`src/rtl/trng_pkg.sv`:
```
// Shared definitions for the ring-oscillator TRNG controller.
// Holds the FSM state type and the default parameter values.
// Latency/backpressure: n/a (definitions only).
package trng_pkg;

  localparam int N_DEF          = 30;
  localparam int WARMUP_DEF     = 64;
  localparam int SAMPLE_DIV_DEF = 8;
  localparam int REP_LIMIT_DEF  = 32;

  // Bits collected per output byte.
  localparam int BYTE_BITS = 8;

  typedef enum logic [2:0] {
    ST_IDLE    = 3'd0,
    ST_WARMUP  = 3'd1,
    ST_SAMPLE  = 3'd2,
    ST_PRESENT = 3'd3,
    ST_FAULT   = 3'd4
  } state_t;

endpackage

```
`src/rtl/trng_if.sv`:
```
// Request/response bundle between a random-byte consumer and trng_ctrl.
// Latency: none (wires only).
// Backpressure: data/valid held by the controller until ready.
// Ports: start, ready, clr_fail (consumer -> controller);
//        ro_en, data, valid, busy, fail (controller -> consumer).
interface trng_if;

  logic       start;
  logic       ready;
  logic       clr_fail;
  logic       ro_en;
  logic [7:0] data;
  logic       valid;
  logic       busy;
  logic       fail;

  // Consumer side.
  modport master (
    output start, ready, clr_fail,
    input  ro_en, data, valid, busy, fail
  );

  // Controller side.
  modport slave (
    input  start, ready, clr_fail,
    output ro_en, data, valid, busy, fail
  );

endinterface

```
`src/rtl/trng_sync.sv`:
```
// Parameterized-width 2-flop synchronizer for asynchronous RO outputs.
// Latency: 2 clk cycles from d to q.
// Backpressure: none.
// Ports: clk, rst (async active-high), d[W] async input, q[W] synchronized output.
module trng_sync #(
  parameter int W = 1
) (
  input  logic         clk,
  input  logic         rst,
  input  logic [W-1:0] d,
  output logic [W-1:0] q
);

  logic [W-1:0] meta;

  always_ff @(posedge clk or posedge rst) begin
    if (rst) begin
      meta <= '0;
      q    <= '0;
    end else begin
      meta <= d;
      q    <= meta;
    end
  end

endmodule

```
`src/rtl/trng_ctrl.sv`:
```
// Ring-oscillator TRNG controller: warm up ROs, sample XOR of bank into bytes, repetition health test.
// Latency: first byte valid WARMUP + 8*SAMPLE_DIV edges after start; back-to-back bytes 8*SAMPLE_DIV.
// Backpressure: byte held in PRESENT (no sampling) until ready; start at handshake chains next byte.
// Ports: clk, rst (async active-high), ro_in[N] raw RO outputs, host (trng_if.slave).
module trng_ctrl
  import trng_pkg::*;
#(
  parameter int N          = N_DEF,
  parameter int WARMUP     = WARMUP_DEF,
  parameter int SAMPLE_DIV = SAMPLE_DIV_DEF,
  parameter int REP_LIMIT  = REP_LIMIT_DEF
) (
  input  logic         clk,
  input  logic         rst,
  input  logic [N-1:0] ro_in,
  trng_if.slave        host
);

  // One cycle counter serves both the warmup period and the sample window.
  localparam int CNT_MAX = (WARMUP > SAMPLE_DIV) ? WARMUP : SAMPLE_DIV;
  localparam int CNT_W   = $clog2(CNT_MAX) + 1;
  localparam int BIT_W   = $clog2(BYTE_BITS) + 1;
  localparam int REP_W   = $clog2(REP_LIMIT) + 1;

  logic [N-1:0]     ro_sync;
  logic             raw_bit;

  state_t           state;
  logic             ro_en_q;
  logic             valid_q;
  logic             busy_q;
  logic             fail_q;
  logic [7:0]       data_q;
  logic [7:0]       shift_q;
  logic [CNT_W-1:0] cyc_cnt;
  logic [BIT_W-1:0] bit_cnt;
  logic [REP_W-1:0] rep_cnt;
  logic             last_bit;
  logic             have_bit;

  logic [REP_W-1:0] rep_next;
  logic [7:0]       shift_next;
  logic             warm_done;
  logic             win_end;

  trng_sync #(.W(N)) u_sync (
    .clk (clk),
    .rst (rst),
    .d   (ro_in),
    .q   (ro_sync)
  );

  assign raw_bit = ^ro_sync;

  // Run length after the current capture; the first bit after enable has no predecessor.
  assign rep_next   = (have_bit && (raw_bit == last_bit)) ? rep_cnt + REP_W'(1) : REP_W'(1);
  assign shift_next = {shift_q[6:0], raw_bit};
  assign warm_done  = (cyc_cnt == CNT_W'(WARMUP - 1));
  assign win_end    = (cyc_cnt == CNT_W'(SAMPLE_DIV - 1));

  always_ff @(posedge clk or posedge rst) begin
    if (rst) begin
      state    <= ST_IDLE;
      ro_en_q  <= 1'b0;
      valid_q  <= 1'b0;
      busy_q   <= 1'b0;
      fail_q   <= 1'b0;
      data_q   <= 8'd0;
      shift_q  <= 8'd0;
      cyc_cnt  <= '0;
      bit_cnt  <= '0;
      rep_cnt  <= '0;
      last_bit <= 1'b0;
      have_bit <= 1'b0;
    end else begin
      case (state)
        ST_IDLE: begin
          if (host.start) begin
            state    <= ST_WARMUP;
            ro_en_q  <= 1'b1;
            busy_q   <= 1'b1;
            cyc_cnt  <= '0;
            bit_cnt  <= '0;
            shift_q  <= 8'd0;
            rep_cnt  <= REP_W'(1);
            have_bit <= 1'b0;
          end
        end

        ST_WARMUP: begin
          if (warm_done) begin
            state   <= ST_SAMPLE;
            cyc_cnt <= '0;
          end else begin
            cyc_cnt <= cyc_cnt + CNT_W'(1);
          end
        end

        ST_SAMPLE: begin
          if (win_end) begin
            cyc_cnt  <= '0;
            rep_cnt  <= rep_next;
            last_bit <= raw_bit;
            have_bit <= 1'b1;
            if (rep_next == REP_W'(REP_LIMIT)) begin
              // Health fault wins over byte completion; partial byte dropped.
              state   <= ST_FAULT;
              ro_en_q <= 1'b0;
              busy_q  <= 1'b0;
              fail_q  <= 1'b1;
              shift_q <= 8'd0;
              bit_cnt <= '0;
            end else if (bit_cnt == BIT_W'(BYTE_BITS - 1)) begin
              state   <= ST_PRESENT;
              data_q  <= shift_next;
              valid_q <= 1'b1;
              shift_q <= 8'd0;
              bit_cnt <= '0;
            end else begin
              shift_q <= shift_next;
              bit_cnt <= bit_cnt + BIT_W'(1);
            end
          end else begin
            cyc_cnt <= cyc_cnt + CNT_W'(1);
          end
        end

        ST_PRESENT: begin
          if (host.ready) begin
            valid_q <= 1'b0;
            cyc_cnt <= '0;
            if (host.start) begin
              // Chain straight into the next byte; ROs are already settled.
              state <= ST_SAMPLE;
            end else begin
              state   <= ST_IDLE;
              ro_en_q <= 1'b0;
              busy_q  <= 1'b0;
            end
          end
        end

        ST_FAULT: begin
          if (host.clr_fail) begin
            state  <= ST_IDLE;
            fail_q <= 1'b0;
          end
        end

        default: begin
          state   <= ST_IDLE;
          ro_en_q <= 1'b0;
          valid_q <= 1'b0;
          busy_q  <= 1'b0;
          fail_q  <= 1'b0;
        end
      endcase
    end
  end

  assign host.ro_en = ro_en_q;
  assign host.data  = data_q;
  assign host.valid = valid_q;
  assign host.busy  = busy_q;
  assign host.fail  = fail_q;

endmodule

```
`src/flat_wrapper.sv`:
```
// flat-port wrapper written by rule: the top's interface ports become plain ports
module trng_ctrl_flat import trng_pkg::*;
#(
  parameter int N          = N_DEF,
  parameter int WARMUP     = WARMUP_DEF,
  parameter int SAMPLE_DIV = SAMPLE_DIV_DEF,
  parameter int REP_LIMIT  = REP_LIMIT_DEF
)
  (clk, rst, ro_in, host_start, host_ready, host_clr_fail, host_ro_en, host_data, host_valid, host_busy, host_fail);
  trng_if host_i ();
  input  logic clk;
  input  logic rst;
  input  logic [N-1:0] ro_in;
  input wire logic [$bits(host_i.start)-1:0] host_start;
  input wire logic [$bits(host_i.ready)-1:0] host_ready;
  input wire logic [$bits(host_i.clr_fail)-1:0] host_clr_fail;
  output wire logic [$bits(host_i.ro_en)-1:0] host_ro_en;
  output wire logic [$bits(host_i.data)-1:0] host_data;
  output wire logic [$bits(host_i.valid)-1:0] host_valid;
  output wire logic [$bits(host_i.busy)-1:0] host_busy;
  output wire logic [$bits(host_i.fail)-1:0] host_fail;
  assign host_i.start = host_start;
  assign host_i.ready = host_ready;
  assign host_i.clr_fail = host_clr_fail;
  assign host_ro_en = host_i.ro_en;
  assign host_data = host_i.data;
  assign host_valid = host_i.valid;
  assign host_busy = host_i.busy;
  assign host_fail = host_i.fail;
  trng_ctrl #(.N(N), .WARMUP(WARMUP), .SAMPLE_DIV(SAMPLE_DIV), .REP_LIMIT(REP_LIMIT)) u_core (.clk(clk), .rst(rst), .ro_in(ro_in), .host(host_i));
endmodule
```
`config.mk`:
```
export PLATFORM = asap7
export DESIGN_NAME = trng_ctrl_flat
export DESIGN_NICKNAME = d
export VERILOG_FILES = /design/src/rtl/trng_pkg.sv /design/src/rtl/trng_if.sv /design/src/rtl/trng_sync.sv /design/src/rtl/trng_ctrl.sv /design/src/flat_wrapper.sv
export SDC_FILE = /design/constraint.sdc
export NUM_CORES = 1
export LEC_CHECK = 0
export ABC_AREA = 1
export BUFFER_PORTS_ARGS = -buffer_cell BUFx4_ASAP7_75t_R
export CORE_ASPECT_RATIO = 0.5
export CORE_MARGIN = 1
export CORE_UTILIZATION = 29
export CORNER = TC
export DETAILED_ROUTE_END_ITERATION = 10
export GPL_ROUTABILITY_DRIVEN = 0
export PLACE_DENSITY = 0.49
export SYNTH_ARGS = -nofsm -noshare
export SYNTH_HDL_FRONTEND = slang
export SYNTH_SLANG_ARGS = --single-unit
```
`constraint.sdc`:
```
# times in ps, capacitances in fF
create_clock -name clk -period 330 [get_ports clk]
set_input_delay 16.5 -clock clk [delete_from_list [all_inputs] [get_ports clk]]
set_output_delay 16.5 -clock clk [all_outputs]
set_load 10 [all_outputs]
```
==> reports/metrics.cfg, run 1 <==
[logic_synthesis]
syn_avg_cell_area_um2 = 0.1727
synth-adder-area-share = 0
synth_seq_area_share = 0.6148
synth_top_area_frac = 0.6148
yosys.area_share.simple = 0.1215
ys_ff_latch = 100
yosysTopAreaCell = DFFASRHQNx1
synth_area_leaders = DFFASRHQNx1 (61%), INVx1 (5.4%), XOR2x1 (4.5%)
synth_comb_area_leader = simple AND/OR/NAND/NOR gates
ys_types = 32
synth-compound-area-share = 0.1104
yosysWarnings = 1
syn_inst = 357
synth_xor_area_frac = 0.08725
syn_area_um2 = 61.66

[routing]
first_pass_iters = 4
vias = 3972
drt-total-wl_um = 1064
route.detailed.drc = 0
vias_per_cell = 5.303
drtIter0Drc = 82
antenna_left = 0
wire_per_inst_um = 1.421

[timing]
setup_viol = 31
max_clock_freq_ghz = 2.734
hold_ws_ps = 10.45
relSlewSlack = 0.5192
hold_viol = 0
skew_ps = 5.553
worstMarginPinSlew_ps = 153.9
slew_viol_final = 0
worst_slack_ps = -35.81
period_needed_ps = 365.8
fin_crit_sh = 1.109
rsz0062_at_grt = true

[power_and_ir_drop]
p_int_uw = 624.5
peakVddDrop_mv = 4.177
comb_power_share = 0.466
switching_share = 0.3915
pwr_density_cell_mw_per_mm2 = 11730
power.leakage_uw = 0.06136
power_switching_uw = 401.8
p_clk_frac = 0.203
power.share.sequential = 0.331
total_power_uw = 1026

[clock_network]
cts.sinks = 100
clk_pin_slew_worst_paths_ps = 30
cts_tree = built
clockBufferDepth = 2
htree_levels = 3
root_buffer = BUFx4
cts_buffers = 9
insertion_delay_ps = 68

[outcome]
violations = setup timing
outcome = finished with violations

[global_routing]
grt_pass1_wl_um = 1815
grt_usage = 0.05173
grt_pass1_vias = 4051
grt_overflow = 0
grt_max_degree = 56

[cells_and_area]
fillers = 1013
diodes = 0
area_growth_syn_to_layout_pct = 41.95
fin_nets = 705
stdcell_count = 749
layout-drive-gt1-share = 0.4030
fin_area_um2 = 87.52

[floorplanning]
ios = 47
rows = 37
initial_utilization = 0.3000
die_y_um = 12.31
design.core.area_um2 = 205.5
die_w_um = 22.62
die_area_um2 = 278.5

[place]
dpl.cell_count = 603
io_buffers = 46
dpl_cell_area_um2 = 75.51
hpwlAfterDp_um = 686.5

[critical_path]
end_kind = flip-flop
worstSetupPathType = flip-flop to flip-flop
cp-start-kind = flip-flop
required_ps = 380
cp.arrival_ps = 416
crit_fanout = 3

[flow_run]
maxCapViolCount = 0

[min_path]
min_path_type = input pin to asynchronous set/reset pin

## worst max-delay path: stages (launching register included)
cell,delay [ps]
DFFASRHQNx1,67
XOR2x1,30
XOR2x2,30
XOR2x1,28
XOR2x2,38
NOR2x1,16
OAI21x1,16
AOI21x1,23
BUFx3,28
AOI21x1,22
BUFx3,26
AO22x2,21
## synth_stat cells, drive strengths merged
cell type	number
AND4	1
AOI22	1
OA21	6
AO21	11
BUF	6
OA211	6
OAI21	18
OR5	1
AO32	2
NAND2	29
AND3	12
TIEHI	1
AOI21	8
INV	77
OR4	2
AND5	1
OAI22	4
AND2	6
AO22	3
AO221	1
NOR2	23
DFFASRHQN	100
XNOR2	3
OR3	5
NOR3	1
XOR2	29
## registers in the layout, summed over array words and instances (netlist names)
register and flops:
u_core.cyc_cnt 7, u_core.state 3, u_core.have_bit 1, u_core.host.busy 1, u_core.host.data 8, u_core.bit_cnt 4, u_core.rep_cnt 6, u_core.u_sync.q 30
u_core.shift_q 7, u_core.last_bit 1, u_core.u_sync.meta 30, u_core.host.fail 1, u_core.host.valid 1
## stage by stage
stage                     TNS, ps  utilization  worst slack [ps]
after global placement     -868.7       0.3674            -43.12
final                      -798.1       0.4258            -35.81
after global routing        -1290       0.4258            -50.99
after detailed placement   -956.9       0.3674            -47.21
after floorplan            -369.4            -            -38.82
after CTS                  -903.2       0.4250            -38.87
## worst paths after layout
| path | start | endpoint | slack [ps] | depth (start not counted) |
|---|---|---|---|---|
| setup / recovery | u_core.u_sync.q[19] | u_core.shift_q[5] | -36 | 11 |
| hold / removal | rst | u_core.have_bit | 10 | 5 |
| setup reg to reg | u_core.u_sync.q[19] | u_core.shift_q[5] | -36 | 11 |
| hold reg to reg | u_core.u_sync.meta[10] | u_core.u_sync.q[10] | 42 | 1 |
| max in group asynchronous | rst | u_core.u_sync.meta[8] | 224 | 6 |
| min in group clk | host_clr_fail | u_core.host.fail | 11 | 6 |
## kinds of logic after synthesis
| logic type | after synthesis |
|---|---|
| flip-flops | 100 |
| buffers and inverters | 83 |
| AND/OR/NAND/NOR | 81 |
| AO/OA/AOI/OAI | 60 |
| XOR/XNOR | 32 |
| other | 1 |
## power by group through the flow
stage / Clock [uW] / Sequential, uW / Combinational [uW]
floorplan: 0 / 347 / 332
global placement: 0 / 349 / 443
detailed placement: 0 / 348 / 444
CTS: 215 / 340 / 479
global route: 226 / 342 / 502
finish: 208 / 340 / 478
## layout make-up
type	instances	area, um2	area share
flip-flops and latches	100	37.91	0.4331
clock buffers	13	1.443	0.01649
tie cells	100	4.374	0.04998
well taps	74	2.158	0.02465
multi-input cells	174	20.18	0.2306
repair buffers	208	17.42	0.1991
inverters	77	3.485	0.03981
clock inverters	3	0.5540	0.006330
## placed cells by master (no fill, tap or decap), drive strengths merged, types with 2 or more instances in the layout
cell type	instances
BUF	221
DFFASRHQN	100
TIEHI	100
INV	79
NAND2	30
XOR2	29
NOR2	23
OAI21	18
AND3	12
AO21	11
AOI21	8
OA211	6
OA21	6
AND2	6
OR3	5
OAI22	4
AO22	3
XNOR2	3
OR4	2
AO32	2
## metal layers
layer	GRT usage	share of wire	wire length [um]
M6	0	0	0
M4	0.02172	0.053	56
M7	0	0	0
M3	0.1078	0.51	542
M5	0.01782	0.038	40
M2	0.1059	0.40	425
## repair_timing
item,in CTS,in global routing
pin swaps,18,12
setup endpoints to repair,31,31
hold endpoints to repair,57,1
hold buffers,125,2
gates cloned,1,0
setup buffers,2,0
resized for setup,9,2
No activity file was read; power rests on OpenSTA's default activity.
==> run 2: changes to the inputs <==
Settings changed: ABC_AREA 1 to unset.
==> run 2 against run 1 <==
Effect of this change: the flow still finishes with violations (setup timing); maximum frequency increased by 3.2%; clock-buffer cell count decreased by 2; synthesized cell count fell by 3.4%; via count rose by 1.6%; clock power about the same; area after synthesis rose by 0.83%; global-route usage fell by 0.092 points; wire length up 0.19%; combinational power fell by 3%; sequential share of layout area increased by 0.27 points; largest cell class unchanged.
==> reports/metrics.cfg, run 2 <==
[outcome]
outcome = finished with violations
violations = setup timing

[routing]
vias_per_cell = 5.584
drt-total-wl_um = 1066
first_pass_iters = 3
wl_m4_um = 56
route.m3.wl_um = 533
wire_per_inst_um = 1.474
vias = 4037
route.detailed.drc = 0
drtIter0Drc = 136
wl_m2_um = 436
antenna_left = 0
top_layer_used = M5

[clock_network]
cts_tree = built
cts.sinks = 100
clk_pin_slew_worst_paths_ps = 31
cts_buffers = 9
root_buffer = BUFx4
insertion_delay_ps = 68
clockBufferDepth = 2
htree_levels = 3

[logic_synthesis]
synth-adder-area-share = 0
synth_xor_area_frac = 0.08771
synth_comb_area_leader = compound AO/OA/AOI/OAI gates
syn_avg_cell_area_um2 = 0.1802
ys_ff_latch = 100
yosysMostFrequentCell = DFFASRHQNx1
synth_common_cells = DFFASRHQNx1 (100), INVx1 (59), XNOR2x1 (19), AO21x1 (14), OA21x2 (13)
ys_types = 37
synth_area_leaders = DFFASRHQNx1 (61%), XNOR2x1 (5.3%), INVx1 (4.2%)
synth-compound-area-share = 0.1323
synth_top_area_frac = 0.6098
synth-main-ff-cell = DFFASRHQNx1
synth-async-reset-ratio = 1.000
yosys.area_share.simple = 0.1105
syn_inst = 345
syn_area_um2 = 62.17
synth_seq_area_share = 0.6098
yosysTopAreaCell = DFFASRHQNx1
yosysWarnings = 1

[cells_and_area]
stdcell_count = 723
diodes = 0
fillers = 1005
ff_latch_area_um2 = 37.91
layout-drive-gt1-share = 0.4189
fin_util = 0.4110
fin_area_um2 = 86.98
final_cell_mix = BUFx2 (125), DFFASRHQNx1 (100), TIEHIx1 (100)
multi_input_area_um2 = 20.85
final_common_cell = BUFx2
area_growth_syn_to_layout_pct = 39.92
fin_nets = 677

[floorplanning]
initial_utilization = 0.2937
die_area_um2 = 280.5
design.core.area_um2 = 211.6
rows = 38
die_w_um = 22.71
die_y_um = 12.35
ios = 47

[timing]
period_needed_ps = 354.5
hold_viol = 0
setup_viol = 31
relSlewSlack = 0.5570
max_clock_freq_ghz = 2.821
slew_viol_final = 0
worstMarginPinSlew_ps = 141.8
fin_crit_sh = 1.074
skew_ps = 5.218
worst_slack_ps = -24.51
rsz0062_at_grt = true

[place]
io_buffers = 46
hpwlAfterDp_um = 717.2
dpl_cell_area_um2 = 75.16
dpl.cell_count = 581

[min_path]
min_path_type = input pin to flip-flop

[global_routing]
grt_pass1_vias = 3835
grt_overflow = 0
grt_max_degree = 45
grt_pass1_wl_um = 1808
grt_usage = 0.05081

[critical_path]
end_kind = flip-flop
required_ps = 380
cp-start-kind = flip-flop
crit_fanout = 8
cp.arrival_ps = 404
worstSetupPathType = flip-flop to flip-flop

[power_and_ir_drop]
power.leakage_uw = 0.05966
total_power_uw = 1015
peakVddDrop_mv = 3.684
pwr_density_cell_mw_per_mm2 = 11670

[flow_run]
maxCapViolCount = 0

-- run 2: layer usage --
layer	vias up	global-route usage
M7	-	0
M6	0	0
M5	0	0.01659
M4	39	0.02064
M3	123	0.09936
M2	2296	0.1134
M1	1579	-
-- run 2: cells by family after synthesis --
group                  Yosys count
AO/OA/AOI/OAI                   68
XOR/XNOR                        32
buffers and inverters           72
flip-flops                     100
other                            1
AND/OR/NAND/NOR                 72
-- run 2: timing repair --
item | CTS | global route
pin swaps | 15 | 7
hold endpoints to repair | 72 | 8
setup endpoints to repair | 31 | 31
hold buffers | 117 | 8
resized for setup | 5 | 1
gates cloned | 0 | 0
setup buffers | 1 | 0
-- run 2: critical path, cell delays in order, from the launching register on --
cell	delay (ps)
DFFASRHQNx1	65
XNOR2x1	28
XNOR2x1	26
XNOR2x2	38
XNOR2x1	23
XNOR2x1	39
OR3x1	46
AND3x4	38
BUFx6f	20
AOI21x1	10
-- run 2: metrics by stage --
step                worst slack (ps)  TNS, ps  hold slack, ps
floorplan                     -26.35   -270.4           6.124
CTS                           -24.14   -493.3         0.06564
finish                        -24.51   -483.3           9.445
global route                  -33.58   -784.7           5.189
global placement              -19.90   -397.4           29.04
detailed placement            -22.94   -477.2           29.06
-- run 2: cell type report --
class | count | share of cell area
clock buffers | 11 | 0.01458
flip-flops and latches | 100 | 0.4358
multi-input cells | 172 | 0.2397
inverters | 59 | 0.03017
tie cells | 100 | 0.05028
clock inverters | 5 | 0.01274
well taps | 76 | 0.02548
repair buffers | 200 | 0.1913
-- run 2: power breakdown --
group	switching, uW	total [uW]	internal [uW]
Sequential	28.7	346	317
Combinational	240	464	224
Clock	127	206	78.9
-- run 2: worst paths after layout --
kind,start,to,slack (ps),cells after the start
setup / recovery,u_core.u_sync.q[25],u_core.host.fail,-25,9
hold / removal,host_clr_fail,u_core.state[2],9,5
setup reg to reg,u_core.u_sync.q[25],u_core.host.fail,-25,9
hold reg to reg,u_core.u_sync.meta[4],u_core.u_sync.q[4],41,1
max in group asynchronous,rst,u_core.state[0],230,5
min in group asynchronous,rst,u_core.u_sync.meta[17],12,4
==> run 3: changes to the inputs <==
Settings changed: CORE_UTILIZATION 29 to 53, PLACE_DENSITY 0.49 to 0.77.
==> run 3 against run 2 <==
Effect of this change: clock power increased by 9%; clock-buffer cell count fell by 1; critical path depth unchanged; sequential cell count stayed put; sequential share of layout area rose by 0.65 points; wire length grew 18%; critical path type unchanged; clock skew grew 3.0 ps; highest routed layer unchanged; the run still ends with setup timing unresolved.
==> reports/metrics.cfg, run 3 (same netlist as run 2, synthesis figures left out) <==
[critical_path]
path_delay_family = XOR/XNOR gates
cp-start-kind = flip-flop
cp.arrival_ps = 417
path_buf_inv = 1
slowest_stage = DFFASRHQNx1
crit_fanout = 8
worstSetupPathType = flip-flop to flip-flop
slowest_delay_ps = 73
required_ps = 380
end_kind = flip-flop
cp_common_cell = XNOR2x1
crit_chain = XNOR2x1, XNOR2x2, XNOR2x1, XNOR2x1, XNOR2x1, OR3x1, AND3x4, BUFx6f, AOI21x1

[global_routing]
grt_usage = 0.09065
m3_usage = 0.2023
grt_overflow = 0
globalRoutem4Util = 0.03055
use_m2 = 0.1833
grt_busiest_layer = M3
grt_pass1_vias = 4063
grt_pass1_wl_um = 1887
grt_max_degree = 54

[power_and_ir_drop]
power.share.sequential = 0.333
switching_share = 0.4025
comb_power_share = 0.451
peakVddDrop_mv = 5.880
power.leakage_uw = 0.05888
p_int_uw = 622.3
power_switching_uw = 419.3
pwr_density_cell_mw_per_mm2 = 12150
p_clk_frac = 0.216

[clock_network]
cts.sinks = 100
clk_pin_slew_worst_paths_ps = 36
cts_tree = built
htree_levels = 3
cts_buffers = 9
insertion_delay_ps = 71
root_buffer = BUFx4
clockBufferDepth = 2

[floorplanning]
die_area_um2 = 167.2
die_w_um = 17.32
design.core.area_um2 = 115.5
die_y_um = 9.658
ios = 47
initial_utilization = 0.5381
rows = 28

[timing]
period_needed_ps = 366.3
max_clock_freq_ghz = 2.730
skew_ps = 8.222
worst_slack_ps = -36.25
worstMarginPinSlew_ps = 143.4
relSlewSlack = 0.5520
slew_viol_final = 0
hold_viol = 0
rsz0062_at_grt = true
fin_crit_sh = 1.110
setup_viol = 31

[cells_and_area]
fin_nets = 670
stdcell_count = 696
fillers = 439
fin_util = 0.7418
multi_input_area_um2 = 20.83
final_cell_mix = BUFx2 (122), DFFASRHQNx1 (100), TIEHIx1 (100)
area_growth_syn_to_layout_pct = 37.85
diodes = 0
layout-drive-gt1-share = 0.4109
ff_latch_area_um2 = 37.91
final_common_cell = BUFx2

[routing]
drt-total-wl_um = 1254
vias = 4372
antenna_left = 0
first_pass_iters = 4
vias_per_cell = 6.282
drtIter0Drc = 70
wire_per_inst_um = 1.802
route.detailed.drc = 0

[place]
io_buffers = 46
hpwlAfterDp_um = 659.8
dpl.cell_count = 555

[flow_run]
maxCapViolCount = 0

[outcome]
outcome = finished with violations
violations = setup timing

[min_path]
min_path_type = input pin to flip-flop

-- run 3: layout make-up --
type                    instances  share of cell area
clock buffers                  10             0.01310
clock inverters                 6             0.01395
inverters                      59             0.03062
multi-input cells             172              0.2431
flip-flops and latches        100              0.4423
well taps                      56             0.01905
tie cells                     100             0.05104
repair buffers                193              0.1868
-- run 3: timing repair --
| item | 4_1_cts | 5_1_grt |
|---|---|---|
| pin swaps | 15 | 12 |
| gates cloned | 0 | 0 |
| setup buffers | 3 | 0 |
| endpoints found under the hold margin | 79 | 5 |
| endpoints found under the setup margin | 31 | 31 |
| resized for setup | 1 | 2 |
| hold buffers | 116 | 6 |
-- run 3: metal layers --
layer | vias up | share of wire | wire (um)
M5 | 0 | 0.022 | 28
M3 | 358 | 0.54 | 676
M7 | - | 0 | 0
M6 | 0 | 0 | 0
M2 | 2416 | 0.31 | 394
M1 | 1569 | - | -
M4 | 29 | 0.12 | 155
-- run 3: power by group through the flow --
stage               clock, uW  combinational [uW]  sequential [uW]
floorplan                   0                 332              352
global placement            0                 405              355
detailed placement          0                 409              355
CTS                       225                 460              346
global route              236                 488              349
finish                    225                 470              347
-- run 3: final timing paths --
| path | startpoint | end | slack (ps) | cells after the start |
|---|---|---|---|---|
| max in group asynchronous | rst | u_core.host.data[1] | 189 | 5 |
| setup / recovery | u_core.u_sync.q[17] | u_core.host.fail | -36 | 9 |
| setup reg to reg | u_core.u_sync.q[17] | u_core.host.fail | -36 | 9 |
| hold / removal | ro_in[6] | u_core.u_sync.meta[6] | 4 | 4 |
| min in group asynchronous | rst | u_core.u_sync.meta[13] | 11 | 4 |
| hold reg to reg | u_core.u_sync.meta[23] | u_core.u_sync.q[23] | 38 | 1 |
-- run 3: metrics by stage --
step	setup TNS, ps	total power [uW]	instance area [um2]	worst slack (ps)	hold slack, ps
CTS	-631.0	1031	85.10	-28.30	-16.30
global placement	-461.1	759.9	74.05	-22.07	28.99
detailed placement	-626.0	763.9	74.05	-28.58	29.05
floorplan	-270.4	683.3	66.81	-26.35	6.124
finish	-849.3	1042	85.70	-36.25	4.428
global route	-1099	1073	85.70	-44.88	0.9269
-- run 3: worst min-delay path, stage by stage --
cell and delay (ps):
BUFx2 15, BUFx2 18, BUFx4 24, BUFx2 18
